**src/rtl/k12a_fetch_seq.sv**
```systemverilog
// K12A instruction fetch sequencer: two-byte fetch, dispatch/skip, execute handshake, halt.
// Optional K12A_SKIP_COUNT_EN adds an 8-bit saturating count of skipped instructions.

package k12a_fetch_seq_pkg;
  typedef enum logic [1:0] {
    SKIP_SEL_HOLD        = 2'd0,
    SKIP_SEL_0           = 2'd1,
    SKIP_SEL_CONDITION   = 2'd2,
    SKIP_SEL_CONDITION_N = 2'd3
  } skip_sel_t;
endpackage

module k12a_fetch_seq
  import k12a_fetch_seq_pkg::*;
#(
  parameter logic [15:0] RESET_PC = 16'h0000
) (
  input  logic        clock,
  input  logic        reset_n,
  input  logic [7:0]  mem_rdata,
  input  logic        mem_ready,
  input  logic        skip,
  input  logic        ex_done,
  input  logic        ex_cond,
  input  logic        ex_cond_inv,
  input  logic        ex_jump,
  input  logic [15:0] ex_target,
  input  logic        ex_halt,
  output logic        mem_rd,
  output logic [15:0] mem_addr,
  output logic [15:0] inst,
  output logic        inst_valid,
  output skip_sel_t   skip_sel,
  output logic [15:0] pc,
`ifdef K12A_SKIP_COUNT_EN
  output logic [7:0]  skip_count,
`endif
  output logic        halted
);

  localparam int unsigned ADDR_W = 16;

  localparam logic [2:0] FETCH_HI = 3'd0;
  localparam logic [2:0] FETCH_LO = 3'd1;
  localparam logic [2:0] DISPATCH = 3'd2;
  localparam logic [2:0] EXECUTE  = 3'd3;
  localparam logic [2:0] HALT     = 3'd4;

  logic [2:0]        state, state_nxt;
  logic [ADDR_W-1:0] pc_nxt;
  logic [15:0]       inst_nxt;

  // State, pc and instruction register
  always_ff @(posedge clock) begin
    if (!reset_n) begin
      state <= FETCH_HI;
      pc    <= RESET_PC;
      inst  <= 16'h0000;
    end else begin
      state <= state_nxt;
      pc    <= pc_nxt;
      inst  <= inst_nxt;
    end
  end

  assign mem_addr = pc;

  // Next-state and per-state outputs; outputs stay idle while reset_n is low
  always_comb begin
    state_nxt  = state;
    pc_nxt     = pc;
    inst_nxt   = inst;
    mem_rd     = 1'b0;
    inst_valid = 1'b0;
    skip_sel   = SKIP_SEL_HOLD;
    halted     = 1'b0;
    if (reset_n) begin
      case (state)
        FETCH_HI: begin
          mem_rd = 1'b1;
          if (mem_ready) begin
            inst_nxt[15:8] = mem_rdata;
            pc_nxt         = pc + ADDR_W'(1);
            state_nxt      = FETCH_LO;
          end
        end
        FETCH_LO: begin
          mem_rd = 1'b1;
          if (mem_ready) begin
            inst_nxt[7:0] = mem_rdata;
            pc_nxt        = pc + ADDR_W'(1);
            state_nxt     = DISPATCH;
          end
        end
        DISPATCH: begin
          if (skip) begin
            skip_sel  = SKIP_SEL_0;
            state_nxt = FETCH_HI;
          end else begin
            inst_valid = 1'b1;
            state_nxt  = EXECUTE;
          end
        end
        EXECUTE: begin
          if (ex_done) begin
            if (ex_cond) begin
              skip_sel = ex_cond_inv ? SKIP_SEL_CONDITION_N : SKIP_SEL_CONDITION;
            end else begin
              skip_sel = SKIP_SEL_0;
            end
            if (ex_jump) begin
              pc_nxt = ex_target;
            end
            state_nxt = ex_halt ? HALT : FETCH_HI;
          end
        end
        HALT: begin
          halted = 1'b1;
        end
        default: begin
          state_nxt = FETCH_HI;
        end
      endcase
    end
  end

`ifdef K12A_SKIP_COUNT_EN
  // Saturating count of instructions discarded in DISPATCH
  always_ff @(posedge clock) begin
    if (!reset_n) begin
      skip_count <= 8'h00;
    end else if (state == DISPATCH && skip && skip_count != 8'hFF) begin
      skip_count <= skip_count + 8'd1;
    end
  end
`endif

endmodule

```
**config.mk**
```make
export PLATFORM = ihp-sg13g2
export DESIGN_NAME = k12a_fetch_seq
export DESIGN_NICKNAME = d
export VERILOG_FILES = /design/src/rtl/k12a_fetch_seq.sv
export SDC_FILE = /design/constraint.sdc
export NUM_CORES = 1
export LEC_CHECK = 0
export BUFFER_PORTS_ARGS = -buffer_cell sg13g2_buf_4
export CAP_MARGIN = 20
export CORE_MARGIN = 24
export CORE_UTILIZATION = 40
export DETAILED_ROUTE_END_ITERATION = 10
export GPL_TIMING_DRIVEN = 0
export HOLD_SLACK_MARGIN = 0.12
export PLACE_DENSITY_LB_ADDON = 0.15
export SETUP_SLACK_MARGIN = 0.15
export SLEW_MARGIN = 5
export SYNTH_ARGS = -nofsm -noshare
export SYNTH_HDL_FRONTEND = slang
export SYNTH_SLANG_ARGS = --single-unit
```
**constraint.sdc**
```tcl
create_clock -name clock -period 3.1 [get_ports clock]
set_input_delay 0.155 -clock clock [delete_from_list [all_inputs] [get_ports clock]]
set_output_delay 0.155 -clock clock [all_outputs]
set_load 0.01 [all_outputs]
```
## After elaboration in Yosys (flattened, before gate mapping)

Cells that the tools add are included.
W data, S select, Z words.

- Register bits: 35
- Bits of input ports: 33
- Word-level logic and storage cells: 45

- Add/sub/neg operators: 1
- Eq/ne operators: 9
- Multiplexer cells: 23
- Bitwise gates (word level): 1
- Reductions and logical operators: 7

Operators by type and width:

| operator | number |
|---|---|
| $mux W16 | 3 |
| $pmux W16 S2 | 1 |
| $add A16 B1 Y16 const B | 1 |
| $pmux W3 S5 | 1 |
| $mux W3 | 4 |
| $mux W1 | 9 |
| $mux W2 | 4 |
| $ne A2 B2 Y1 const B | 4 |
| $reduce_and A4 Y1 | 2 |
| $eq A3 B2 Y1 const B | 2 |
| $pmux W2 S2 | 1 |
| $reduce_and A2 Y1 | 2 |
| $eq A3 B1 Y1 const B | 1 |
| $eq A3 B3 Y1 const B | 1 |
| $logic_not A3 Y1 | 1 |
| $ne A2 B1 Y1 const B | 1 |
| $reduce_bool A2 Y1 | 1 |
| $reduce_or A2 Y1 | 1 |
| $not A1 Y1 | 1 |

## Logic depth before layout (Yosys ltp)

Gate-level depths: netlist of run 1.

- Word-level depth: 5
- Mapped depth: 8

## Worst setup path before layout of run 1

OpenSTA, ideal clock, no wires.

- Path type: register -> register
- Start: reg pc[1] (netlist: mem_addr[1])
- End: reg pc[12] (netlist: mem_addr[12])
- Setup time: 0.119 ns
- Data arrival time: 1.039 ns
- Data required time: 2.981 ns
- Setup slack: 1.942 ns
- Stages on the path, launching flop included: 7
- Buffers on the path: 1
- Period minus slack after synthesis: 1.158 ns
- Cell sequence: dfrbpq_1 -> nand4_1 -> buf_8 -> nor4_1 -> mux2_1 -> and2_1 -> a21o_1

- Word-level cells in the longest chain between the ends: 3

RTL lines:

| what | RTL line | source |
|---|---|---|
| start, declared | 34 | `output logic [15:0] pc,` |
| start signal, assigned | 61 | `pc <= pc_nxt;` |
| $add A16 B1 Y16 | 83, 91 |  |
| $mux W16 | 81, 89 |  |
| $pmux W16 S2 | 78 | `case (state)` |

No other way between the ends. The select of a mux whose other input is x is not followed.
A chain may end at the register's enable or synchronous reset.

## Final worst setup path of run 1

- Start: reg state[2]
- End: reg pc[0] (netlist: mem_addr[0])

- Word-level cells in the longest chain between the ends: 4
- Elaborated cells between the ends (all ways): 10
- Those cells by class: 5 x eq/ne; 1 x mux; 4 x reduce/logical

RTL lines:

| what | RTL line | source |
|---|---|---|
| start, declared | 49 | `logic [2:0] state, state_nxt;` |
| start signal, assigned | 60 | `state <= state_nxt;` |
| $eq A3 B1 Y1 or $logic_not A3 Y1 (tied branches) | 78 |  |
| $reduce_or A2 Y1 (no line) | -- |  |
| $ne A2 B1 Y1 (no line) or $reduce_bool A2 Y1 (tied branches) | -- |  |
| $reduce_and A4 Y1 (no line) | -- |  |

Parallel ways exist; a longest one is shown, timed or not.

==> summary.md, run 1 <==
| Metric | Value |
|---|---|
| Row cnt | `25` |
| # DRC | `0` |
| Grt total ovfl | `0` |
| Core box area | `9250 µm²` |
| Iteration count of the initial detailed-routing pass | `4` |
| Cell leakage power | `267 nW` |
| PostCTS Resize Cnt | `0` |
| Vias in the first global route | `approximately 2.1k` |
| Max Cap Violations | `0` |
| Routed via count | `2,021` |
| Via density | `5.17` |
| Post-synth top flop | `dfrbpq_1` |
| RSZ-0062 raised after global routing | `false` |
| Pins over their fanout limit | `0` |
| Post-Syn Area | `around 3800 µm²` |
| Crit start category | `flop` |
| Top Ports | `86` |
| Clock buffer depth | `2` |
| TAP cells | `0` |
| Clock period minus worst slack | `between 1500 and 2000 ps` |
| Worst-Skew Late Latency | `220 ps` |
| CP Capture Type | `flop` |
| Synth warnings | `1` |
| Final clock skew | `4.31 ps` |
| Placer Congestion | `0.535` |
| Final period utilization | `0.514` |
| Multi-input gate area | `1750 µm²` |
| Setup bufs post-CTS | `0` |
| Hold WS | `151 ps` |
| F_max | `627 MHz` |
| Critical path type | `flop to flop` |
| Post-Syn Area per Cell | `15.8 µm²` |
| Cell Pwr Density | `189 nW/µm²` |
| # setup viols final | `0` |
| Outcome | `complete, no violations` |
| Worst Tran Pin Value | `between 300 and 400 ps` |
| Die area | `21,300 µm²` |
| Largest net degree at the start of global routing | `9` |
| Endpoints failing hold | `0` |
| Diode count | `0` |
| Total GRT Usage | `0.0616` |
| Slew headroom | `0.868` |
| IO buf count | `85` |
| Share of layout cells above drive strength 1 | `0.274` |
| Clock sinks | `35` |
| Setup TNS | `0 ps` |
| Yosys cell types | `28` |
| DP Cell Count | `376` |
| H-tree Lvls | `3` |
| Wire per inst | `between 20 and 25 µm` |
| First-pass GRT wire length | `between 10,000 and 15,000 µm` |
| Power, Total | `about 1.1 mW` |
| Max-slew violation count | `0` |
| Initial core utilization | `0.416` |
| Initial antenna violation count | `0` |
| Final wirelength | `9580 µm` |
| Peak VDD IR | `3.16 mV` |
| Crit Path Max Fanout | `8` |
| Die Height | `between 100 and 150 µm` |
| Tightest Hold Check Type | `primary input to flop` |
| Area delta synth->final | `45.5%` |
| Register area share after synthesis | `0.446` |
| TritonCTS buffer count | `9` |
| Clock transition at path regs | `around 40 ps` |
| FILL cells | `524` |
| #FFs+latches synth | `35` |
| CTS root buf | `buf_4` |
| Fin worst setup slack | `1510 ps` |
| Worst path arrival time | `about 1700 ps` |
| Antenna Violating Nets Remaining | `0` |
| Required time of the worst setup path | `3190 ps` |
| Die X | `146 µm` |
| Pre-CTS WS | `1490 ps` |
| Cells after Synth | `244` |
| Fin cells | `approximately 390` |
| DPL Wire Length | `7980 µm` |
| CTS tree | `built` |
| Register Area | `1710 µm²` |
| Layout net count | `421` |
| Drt initial violations | `96` |
-- registers in the layout, summed over array words and instances (netlist names) --
register	cells
inst	16
state	3
mem_addr	16
-- metrics by stage --
step	utilization	instance area, µm²
after floorplan	-	4100
after global placement	0.576	5330
after detailed placement	0.586	5420
after CTS	0.605	5600
after global routing	0.605	5600
final	0.605	5600
-- repair_timing --
| action | in CTS | in global routing |
|---|---|---|
| endpoints found under the hold margin | 1 | 0 |
| hold buffers | 1 | 0 |
| setup endpoints to repair | 0 | 0 |
-- layer usage --
metal	wire (µm)	global-route usage	vias to the layer above
Metal5	0	0	-
Metal4	112	0	0
Metal3	4070	0.0924	27
Metal2	5390	0.162	869
Metal1	-	-	1125
-- synthesized netlist by cell type (2+ instances only) --
cell type  instances  area (µm²)
dfrbpq_1          35        1710
o21ai_1           24         218
buf_1             22         160
and2_1            21         191
nor2_1            21         152
mux2_1            17         308
a22oi_1           12         130
a21oi_1           10        90.7
nand3_1           10        90.7
a21o_1             9         114
nand2_1            9        65.3
nor3_1             8        72.6
inv_1              7        38.1
nand2b_1           7        63.5
and3_1             5        63.5
buf_8              5         118
nand4_1            5        54.4
buf_4              3        43.5
nor2b_1            3        27.2
buf_2              2        18.1
nand3b_1           2        25.4
-- logic make-up (layout without fill, tap and decap cells) --
family | count (synthesis) | in the layout | share of synthesized area
flops | 35 | 35 | 0.446
simple gates | 95 | 95 | 0.223
other cells | 1 | 35 | 0.00189
compound gates | 57 | 57 | 0.151
buf+inv | 39 | 152 | 0.0981
mux | 17 | 17 | 0.0802
-- cell usage in the layout, fill, tap and decap left out, types with 10 or more instances in the layout --
cell	instances
mux2_1	17
and2_1	21
a21oi_1	10
inv_1	12
nand3_1	10
a22oi_1	12
buf_4	97
nor2_1	21
tiehi	35
dfrbpq_1	35
o21ai_1	24
buf_1	35
-- where the power goes --
group | switching (mW) | internal [mW]
Sequential | 0.0134 | 0.640
Clock | 0.112 | 0.111
Combinational | 0.0790 | 0.102
Total | 0.205 | 0.854
-- worst max-delay path: stages, from the launching register on --
cell	delay, ps
dfrbpq_1	180
buf_4	90
buf_1	160
or2_1	110
buf_1	110
buf_8	100
buf_1	170
buf_8	130
buf_1	180
a21oi_1	110
a221oi_1	120
-- worst paths after layout --
path / from / to / slack, ps / cells past startpoint
setup reg to reg: state[2] / mem_addr[0] / 1510 / 10
setup / recovery: state[2] / mem_addr[0] / 1510 / 10
hold reg to reg: mem_addr[10] / mem_addr[10] / 320 / 2
hold / removal: ex_target[0] / mem_addr[0] / 150 / 3
-- cell type report --
class                           count  share of cell area
Buffer                             32              0.0606
Clock buffer                        9              0.0233
Clock inverter                      5             0.00486
Inverter                            7             0.00681
Multi-Input combinational cell    169               0.312
Sequential cell                    35               0.306
Tie cell                           35              0.0454
Timing Repair Buffer               99               0.240
Power figures use the tool's default switching activity.
==> inputs of run 2 (changes only) <==
ABC_AREA = 1   (was default)
clock period = 1.6 ns   (was 3.1 ns; I/O delays follow)
==> run 2 against run 1 <==
  * Critical path depth up 1
  * First-iteration DRC count up 32%
  * Power up 110%
  * Clock-buffer cell count up 2
  * Combinational power up 130%
  * Final cell count up 12%
  * Via count up 9.4%
  * Core utilization up 7.5 points
==> summary.md, run 2 <==
| Metric | Value |
|---|---|
| Outcome | `complete, no violations (unchanged)` |
| Die area | `20,300 µm² (was 21,300 µm²)` |
| Final clock skew | `6.34 ps (was 4.31 ps)` |
| Layout net count | `464 (was 421)` |
| Tightest Hold Check Type | `primary input to flop (unchanged)` |
| Commonest non-fill, non-tap cell in the layout | `buf_4 (unchanged)` |
| Largest net degree at the start of global routing | `9 (unchanged)` |
| Clock transition at path regs | `40 ps (about the same)` |
| Placer Congestion | `0.545 (was 0.535)` |
| Area delta synth->final | `62.9% (was 45.5%)` |
| CP Capture Type | `flop (unchanged)` |
| Total GRT Usage | `0.0684 (was 0.0616)` |
| Yosys cell types | `29 (was 28)` |
| Worst Tran Pin Value | `214 ps (was 330 ps)` |
| Post-synth top flop | `dfrbpq_1 (unchanged)` |
| Required time of the worst setup path | `1700 ps (was 3190 ps)` |
| Post-Syn Area | `3580 µm² (was 3850 µm²)` |
| Clock period minus worst slack | `1470 ps (was 1590 ps)` |
| Pre-CTS WS | `-127 ps (was 1490 ps)` |
| TritonCTS buffer count | `9 (unchanged)` |
| IO buf count | `85 (unchanged)` |
| Most frequent cells in the layout | `96 x buf_4, 44 x inv_1, 38 x a21oi_1 (was 97 x buf_4, 35 x buf_1, 35 x dfrbpq_1, 35 x tiehi, 24 x o21ai_1)` |
| Most frequent CP cell | `nor3_2 (was buf_1)` |
| Slowest CP cell | `dfrbpq_2 (was dfrbpq_1)` |
| Wire per inst | `22.8 µm (was 24.5 µm)` |
| Yosys top cell by area | `dfrbpq_1 (unchanged)` |
| Slew headroom | `0.915 (was 0.868)` |
| DPL Wire Length | `7700 µm (was 7980 µm)` |
| Metal4 WL post-DR | `223 µm (was 112 µm)` |
| Crit start category | `flop (unchanged)` |
| Final wirelength | `9930 µm (was 9580 µm)` |
| Max-slew violation count | `0 (unchanged)` |
| Top post-synthesis cells by count | `43 x inv_1, 40 x a21oi_1, 35 x dfrbpq_1 (was 35 x dfrbpq_1, 24 x o21ai_1, 22 x buf_1)` |
| Routed via count | `2,211 (was 2,021)` |
| Vias in the first global route | `2,310 (was 2,079)` |
| F_max | `682 MHz (was 627 MHz)` |
| Post-Syn Area per Cell | `14.0 µm² (was 15.8 µm²)` |
| Buf+Inv Stages, Crit Path | `1 (was 7)` |
| Cell leakage power | `216 nW (was 267 nW)` |
| Top-area cell type share of the netlist area | `0.479 (was 0.446)` |
| CTS tree | `built (unchanged)` |
| Design area | `5830 µm² (was 5600 µm²)` |
| Drt initial violations | `127 (was 96)` |
| Metal3 Routed Length | `4420 µm (was 4070 µm)` |
| CP cell instances | `nand2_2 -> nor3_2 -> nand4_1 -> buf_2 -> nor3_2 -> nand4_1 -> nor3_2 -> nand3_1 -> nand3_1 -> nand2_1 -> a21oi_2 (was buf_4 -> buf_1 -> or2_1 -> buf_1 -> buf_8 -> buf_1 -> buf_8 -> buf_1 -> a21oi_1 -> a221oi_1)` |
| Worst-Skew Late Latency | `230 ps (was 220 ps)` |
| RSZ-0062 raised after global routing | `true (was false)` |
| Antenna Violating Nets Remaining | `0 (unchanged)` |
| Initial antenna violation count | `0 (unchanged)` |
| Worst Hold Depth | `5 (was 3)` |
| Core box area | `8580 µm² (was 9250 µm²)` |
| Via density | `5.07 (was 5.17)` |
| Pins over their fanout limit | `0 (unchanged)` |
| Peak VDD IR | `2.50 mV (was 3.16 mV)` |
| H-tree Lvls | `3 (unchanged)` |
| Initial core utilization | `0.417 (was 0.416)` |
| Clock sinks | `35 (unchanged)` |
| Register area share after synthesis | `0.479 (was 0.446)` |
| Metal2 Wirelength | `5280 µm (was 5390 µm)` |
| DR top layer | `Metal4 (unchanged)` |
| Worst reg-to-reg path cell count | `11 (was 10)` |
| # setup viols final | `0 (unchanged)` |
| # DRC | `0 (unchanged)` |
| Diode count | `0 (unchanged)` |
| Grt total ovfl | `0 (unchanged)` |
| Die X | `143 µm (was 146 µm)` |
| TAP cells | `0 (unchanged)` |
| Hold WS | `129 ps (was 151 ps)` |
| Cells after Synth | `255 (was 244)` |
| Row cnt | `24 (was 25)` |
| Placed Area | `5150 µm² (was 5420 µm²)` |
| Crit Path Max Fanout | `4 (was 8)` |
| Clock buffer depth | `2 (unchanged)` |
| First-pass GRT wire length | `15,100 µm (was 14,400 µm)` |
| Die Height | `143 µm (was 146 µm)` |
| Synth top area cells | `dfrbpq_1 48%, a21oi_1 10%, o21ai_1 7.9% (was dfrbpq_1 45%, mux2_1 8.0%, o21ai_1 5.7%)` |
| Endpoints failing hold | `0 (unchanged)` |
| #FFs+latches synth | `35 (unchanged)` |
| Fin worst setup slack | `133 ps (was 1510 ps)` |
| Final period utilization | `0.917 (was 0.514)` |
| Power, Total | `2.18 mW (was 1.06 mW)` |
| Critical Path Stages | `11 (was 10)` |
| Worst path arrival time | `1570 ps (was 1680 ps)` |
| Top-count cell post-synth | `inv_1 (was dfrbpq_1)` |
| Share of layout cells above drive strength 1 | `0.307 (was 0.274)` |
| CTS root buf | `buf_4 (unchanged)` |
| Crit path largest cell delay | `210 ps (was 180 ps)` |
| Top Ports | `86 (unchanged)` |
| Critical path type | `flop to flop (unchanged)` |
| Iteration count of the initial detailed-routing pass | `4 (unchanged)` |
| Cell Pwr Density | `374 nW/µm² (was 189 nW/µm²)` |
| Delay-heaviest family, CP | `simple AND/OR/NAND/NOR gates (was buffers and inverters)` |
| Synth warnings | `1 (unchanged)` |
| Max Cap Violations | `0 (unchanged)` |
==> run 2: cell count changes after synthesis, moves of 7 or more <==
cell / delta
and2_1: -20
mux2_1: -17
nand2_1: +14
nor2_1: -7
inv_1: +36
a22oi_1: -10
o21ai_1: +7
a21oi_1: +30
==> run 2: stage by stage <==
stage,TNS [ps],cells,utilization
after global routing,-53.8,436,0.680
after global placement,-114,374,0.591
after detailed placement,-501,385,0.600
after floorplan,0,289,-
final,0,436,0.680
after CTS,0,431,0.670
==> run 2: metal layers <==
layer   vias to the layer above  track usage
Metal1                     1171            -
Metal2                      990        0.169
Metal3                       50        0.109
Metal4                        0      0.00277
Metal5                        -            0
==> run 2: tightest hold or removal path: cells and delay by family <==
family,cells,cell delay (ps)
AND/OR/NAND/NOR,1,50
buffers and inverters,2,90
AO/OA/AOI/OAI,2,100
==> run 2: path summary, 6_finish.rpt <==
kind / from / slack, ps / end
min reg2reg: inst[4] / 290 / inst[4]
max reg2reg: mem_addr[0] / 130 / mem_addr[15]
max: mem_addr[0] / 130 / mem_addr[15]
min: ex_target[15] / 130 / mem_addr[15]
==> run 2: final cells by class <==
cell class / instances / area (µm²)
buffer: 27 / 241
clock buffer: 11 / 145
clock inverter: 5 / 27.2
fill: 443 / 2750
inverter: 45 / 259
multi-input combinational: 147 / 1400
sequential: 35 / 1720
tie: 35 / 254
timing repair buffer: 131 / 1780
==> run 2: power by group <==
| part | internal (mW) | total, mW | switching [mW] |
|---|---|---|---|
| registers | 1.27 | 1.31 | 0.0342 |
| logic | 0.230 | 0.423 | 0.193 |
| clock network | 0.230 | 0.455 | 0.225 |
==> run 2: kinds of logic (layout without fill, tap and decap cells) <==
logic type | after synthesis | in the layout | share of synthesized area
compound gates | 84 | 84 | 0.228
buf+inv | 72 | 219 | 0.136
simple gates | 60 | 60 | 0.143
flops | 35 | 35 | 0.479
xor+xnor | 3 | 3 | 0.0122
other cells | 1 | 35 | 0.00203
==> run 2: timing repair <==
action	in CTS	in global routing
cloned	0	0
endpoints found under the setup margin	30	26
setup buffers	9	5
gates resized for setup	9	17
hold buffers	21	0
endpoints found under the hold margin	28	0
pin swaps	4	7
==> inputs of run 3 (changes only) <==
PLACE_DENSITY = 0.64   (was default)
PLACE_DENSITY_LB_ADDON = default   (was 0.15)
RECOVER_POWER = 25   (was default)
clock period = 1.8 ns   (was 1.6 ns; I/O delays follow)
==> run 3 against run 2 <==
  * Final cell count is 1.4% lower
  * Largest power group unchanged
  * First-iteration DRC count fell by 13%
  * Maximum frequency down 9.9%
  * Power fell by 13%
  * Combinational power is 18% lower
  * Wire length shrank 2.2%
  * Critical endpoint is now mem_addr[14]
  * Register-to-register slack better by 40 ps
  * Clock skew is 1.2 ps lower
==> summary.md, run 3 (synthesized netlist as in run 2, its figures left out) <==
| Metric | Value |
|---|---|
| Worst Hold End | `mem_addr[15] (unchanged)` |
| Core box area | `8580 µm² (unchanged)` |
| DPL Wire Length | `7880 µm (was 7700 µm)` |
| Final period utilization | `0.905 (was 0.917)` |
| Layout net count | `460 (was 464)` |
| Pre-CTS WS | `60.7 ps (was -127 ps)` |
| F_max | `614 MHz (was 682 MHz)` |
| CTS tree | `built (unchanged)` |
| Vias in the first global route | `2,133 (was 2,310)` |
| TritonCTS buffer count | `9 (unchanged)` |
| Placer Congestion | `0.516 (was 0.545)` |
| Hold WS | `136 ps (was 129 ps)` |
| Cell Pwr Density | `341 nW/µm² (was 374 nW/µm²)` |
| # setup viols final | `0 (unchanged)` |
| Worst-Skew Late Latency | `220 ps (was 230 ps)` |
| Die X | `143 µm (unchanged)` |
| Worst Min Path Start | `ex_target[15] (unchanged)` |
| Worst reg2reg setup slack | `170 ps (was 130 ps)` |
| Commonest non-fill, non-tap cell in the layout | `buf_4 (unchanged)` |
| Worst Tran Pin Value | `211 ps (was 214 ps)` |
| Most frequent cells in the layout | `73 x buf_4, 64 x buf_1, 47 x inv_1 (was 96 x buf_4, 44 x inv_1, 38 x a21oi_1)` |
| Max-slew violation count | `0 (unchanged)` |
| Required time of the worst setup path | `1900 ps (was 1700 ps)` |
| Row cnt | `24 (unchanged)` |
| Outcome | `complete, no violations (unchanged)` |
| Clock buffer depth | `2 (unchanged)` |
| Routed via count | `2,148 (was 2,211)` |
| Fin worst setup slack | `172 ps (was 133 ps)` |
| Total GRT Usage | `0.0643 (was 0.0684)` |
| Share of layout cells above drive strength 1 | `0.212 (was 0.307)` |
| Max Cap Violations | `0 (unchanged)` |
| Worst path arrival time | `1730 ps (was 1570 ps)` |
| CTS root buf | `buf_4 (unchanged)` |
| Iteration count of the initial detailed-routing pass | `4 (unchanged)` |
| Largest net degree at the start of global routing | `9 (unchanged)` |
| CP Capture Type | `flop (unchanged)` |
| Endpoints failing hold | `0 (unchanged)` |
| Area delta synth->final | `55.1% (was 62.9%)` |
| Clock period minus worst slack | `1630 ps (was 1470 ps)` |
| Critical path type | `flop to flop (unchanged)` |
| Wire per inst | `22.6 µm (was 22.8 µm)` |
| H-tree Lvls | `3 (unchanged)` |
| TAP cells | `0 (unchanged)` |
| Worst reg-to-reg path cell count | `10 (was 11)` |
| Initial antenna violation count | `0 (unchanged)` |
| Peak VDD IR | `3.30 mV (was 2.50 mV)` |
| Top Ports | `86 (unchanged)` |
| Pins over their fanout limit | `0 (unchanged)` |
| Final clock skew | `5.13 ps (was 6.34 ps)` |
| Diode count | `0 (unchanged)` |
| DP Cell Count | `385 (unchanged)` |
| Tightest Hold Check Type | `primary input to flop (unchanged)` |
| Clock sinks | `35 (unchanged)` |
| Cell leakage power | `224 nW (was 216 nW)` |
| Antenna Violating Nets Remaining | `0 (unchanged)` |
| Reg-to-reg startpoint | `mem_addr[0] (unchanged)` |
| Crit Path Max Fanout | `4 (unchanged)` |
| IO buf count | `85 (unchanged)` |
| Grt total ovfl | `0 (unchanged)` |
| Slew headroom | `0.916 (was 0.915)` |
| Drt initial violations | `110 (was 127)` |
| Crit start category | `flop (unchanged)` |
| # DRC | `0 (unchanged)` |
| Worst Hold Depth | `5 (unchanged)` |
| Setup TNS | `0 ps (unchanged)` |
| Reg-to-reg critical path endpoint | `mem_addr[14] (was mem_addr[15])` |
| Fin cells | `430 (was 436)` |
| Die Height | `143 µm (unchanged)` |
| Initial core utilization | `0.417 (unchanged)` |
| Clock transition at path regs | `40 ps (about the same)` |
| Final wirelength | `9710 µm (was 9930 µm)` |
| Via density | `5.00 (was 5.07)` |
| RSZ-0062 raised after global routing | `true (unchanged)` |
| First-pass GRT wire length | `14,200 µm (was 15,100 µm)` |
| Die area | `20,300 µm² (unchanged)` |
-- run 3: cell count changes in the layout (fill, tap and decap cells not counted), moves of 2 or more --
cell | before | now
a21oi_1 | 38 | 40
a21oi_2 | 3 | 1
buf_1 | 37 | 64
buf_2 | 13 | 4
buf_4 | 96 | 73
dfrbpq_1 | 30 | 32
dfrbpq_2 | 5 | 3
dlygate4sd2_1 | 0 | 4
dlygate4sd3_1 | 21 | 16
inv_1 | 44 | 47
inv_2 | 5 | 2
nor2_1 | 11 | 14
nor2_2 | 4 | 1
-- run 3: final cells by class --
type	instances	area (µm²)
Buffer	27	238
Inverter	45	254
Clock buffer	9	131
Tie cell	35	254
Multi-Input combinational cell	147	1370
Sequential cell	35	1720
Fill cell	470	3020
Clock inverter	5	27.2
Timing Repair Buffer	127	1560
-- run 3: worst max-delay path by stage --
stage / start / to / slack [ps] / depth (start not counted)
2_1_floorplan: mem_addr[1] / mem_addr[15] / 340 / 11
3_3_place_gp: mem_addr[1] / mem_addr[15] / 110 / 11
3_5_place_dp: mem_addr[1] / mem_addr[15] / 60 / 11
4_1_cts: state[0] / mem_addr[14] / 160 / 13
5_1_grt: mem_addr[0] / mem_addr[14] / 90 / 10
6_report: mem_addr[0] / mem_addr[14] / 170 / 10
-- run 3: stage by stage --
| stage | area (µm²) | total power, mW | util |
|---|---|---|---|
| 2_1_floorplan | 3830 | 1.31 | - |
| 3_3_place_gp | 5060 | 1.49 | 0.590 |
| 3_5_place_dp | 5140 | 1.51 | 0.599 |
| 4_1_cts | 5580 | 1.92 | 0.650 |
| 5_1_grt | 5550 | 1.98 | 0.647 |
| 6_report | 5550 | 1.89 | 0.647 |
-- run 3: routing by layer --
layer / share of wire / vias to the layer above / GRT usage / routed length, µm
Metal4: 0.016 / 4 / 0 / 160
Metal2: 0.56 / 942 / 0.162 / 5410
Metal5: 0.0021 / - / 0 / 20
Metal3: 0.42 / 41 / 0.102 / 4120
Metal1: - / 1161 / - / -
-- run 3: critical path, cell delays in order (launching register included) --
cell      delay [ps]
dfrbpq_2         210
nand2_2           60
nor3_2           110
nand4_1          190
nor3_2           190
nand4_1          200
nor3_2           180
buf_1            110
xor2_1           100
o21ai_1           80
a21oi_1           70
-- run 3: where the power goes --
part	internal [mW]	switching, mW
logic	0.176	0.171
registers	1.13	0.0272
clock network	0.192	0.196
-- run 3: repair_timing --
action / CTS / global route
endpoints found under the setup margin: 5 / 18
pin swaps: 1 / 7
setup buffers: 2 / 13
resized for setup: 1 / 7
hold buffers: 16 / 0
endpoints found under the hold margin: 25 / 0
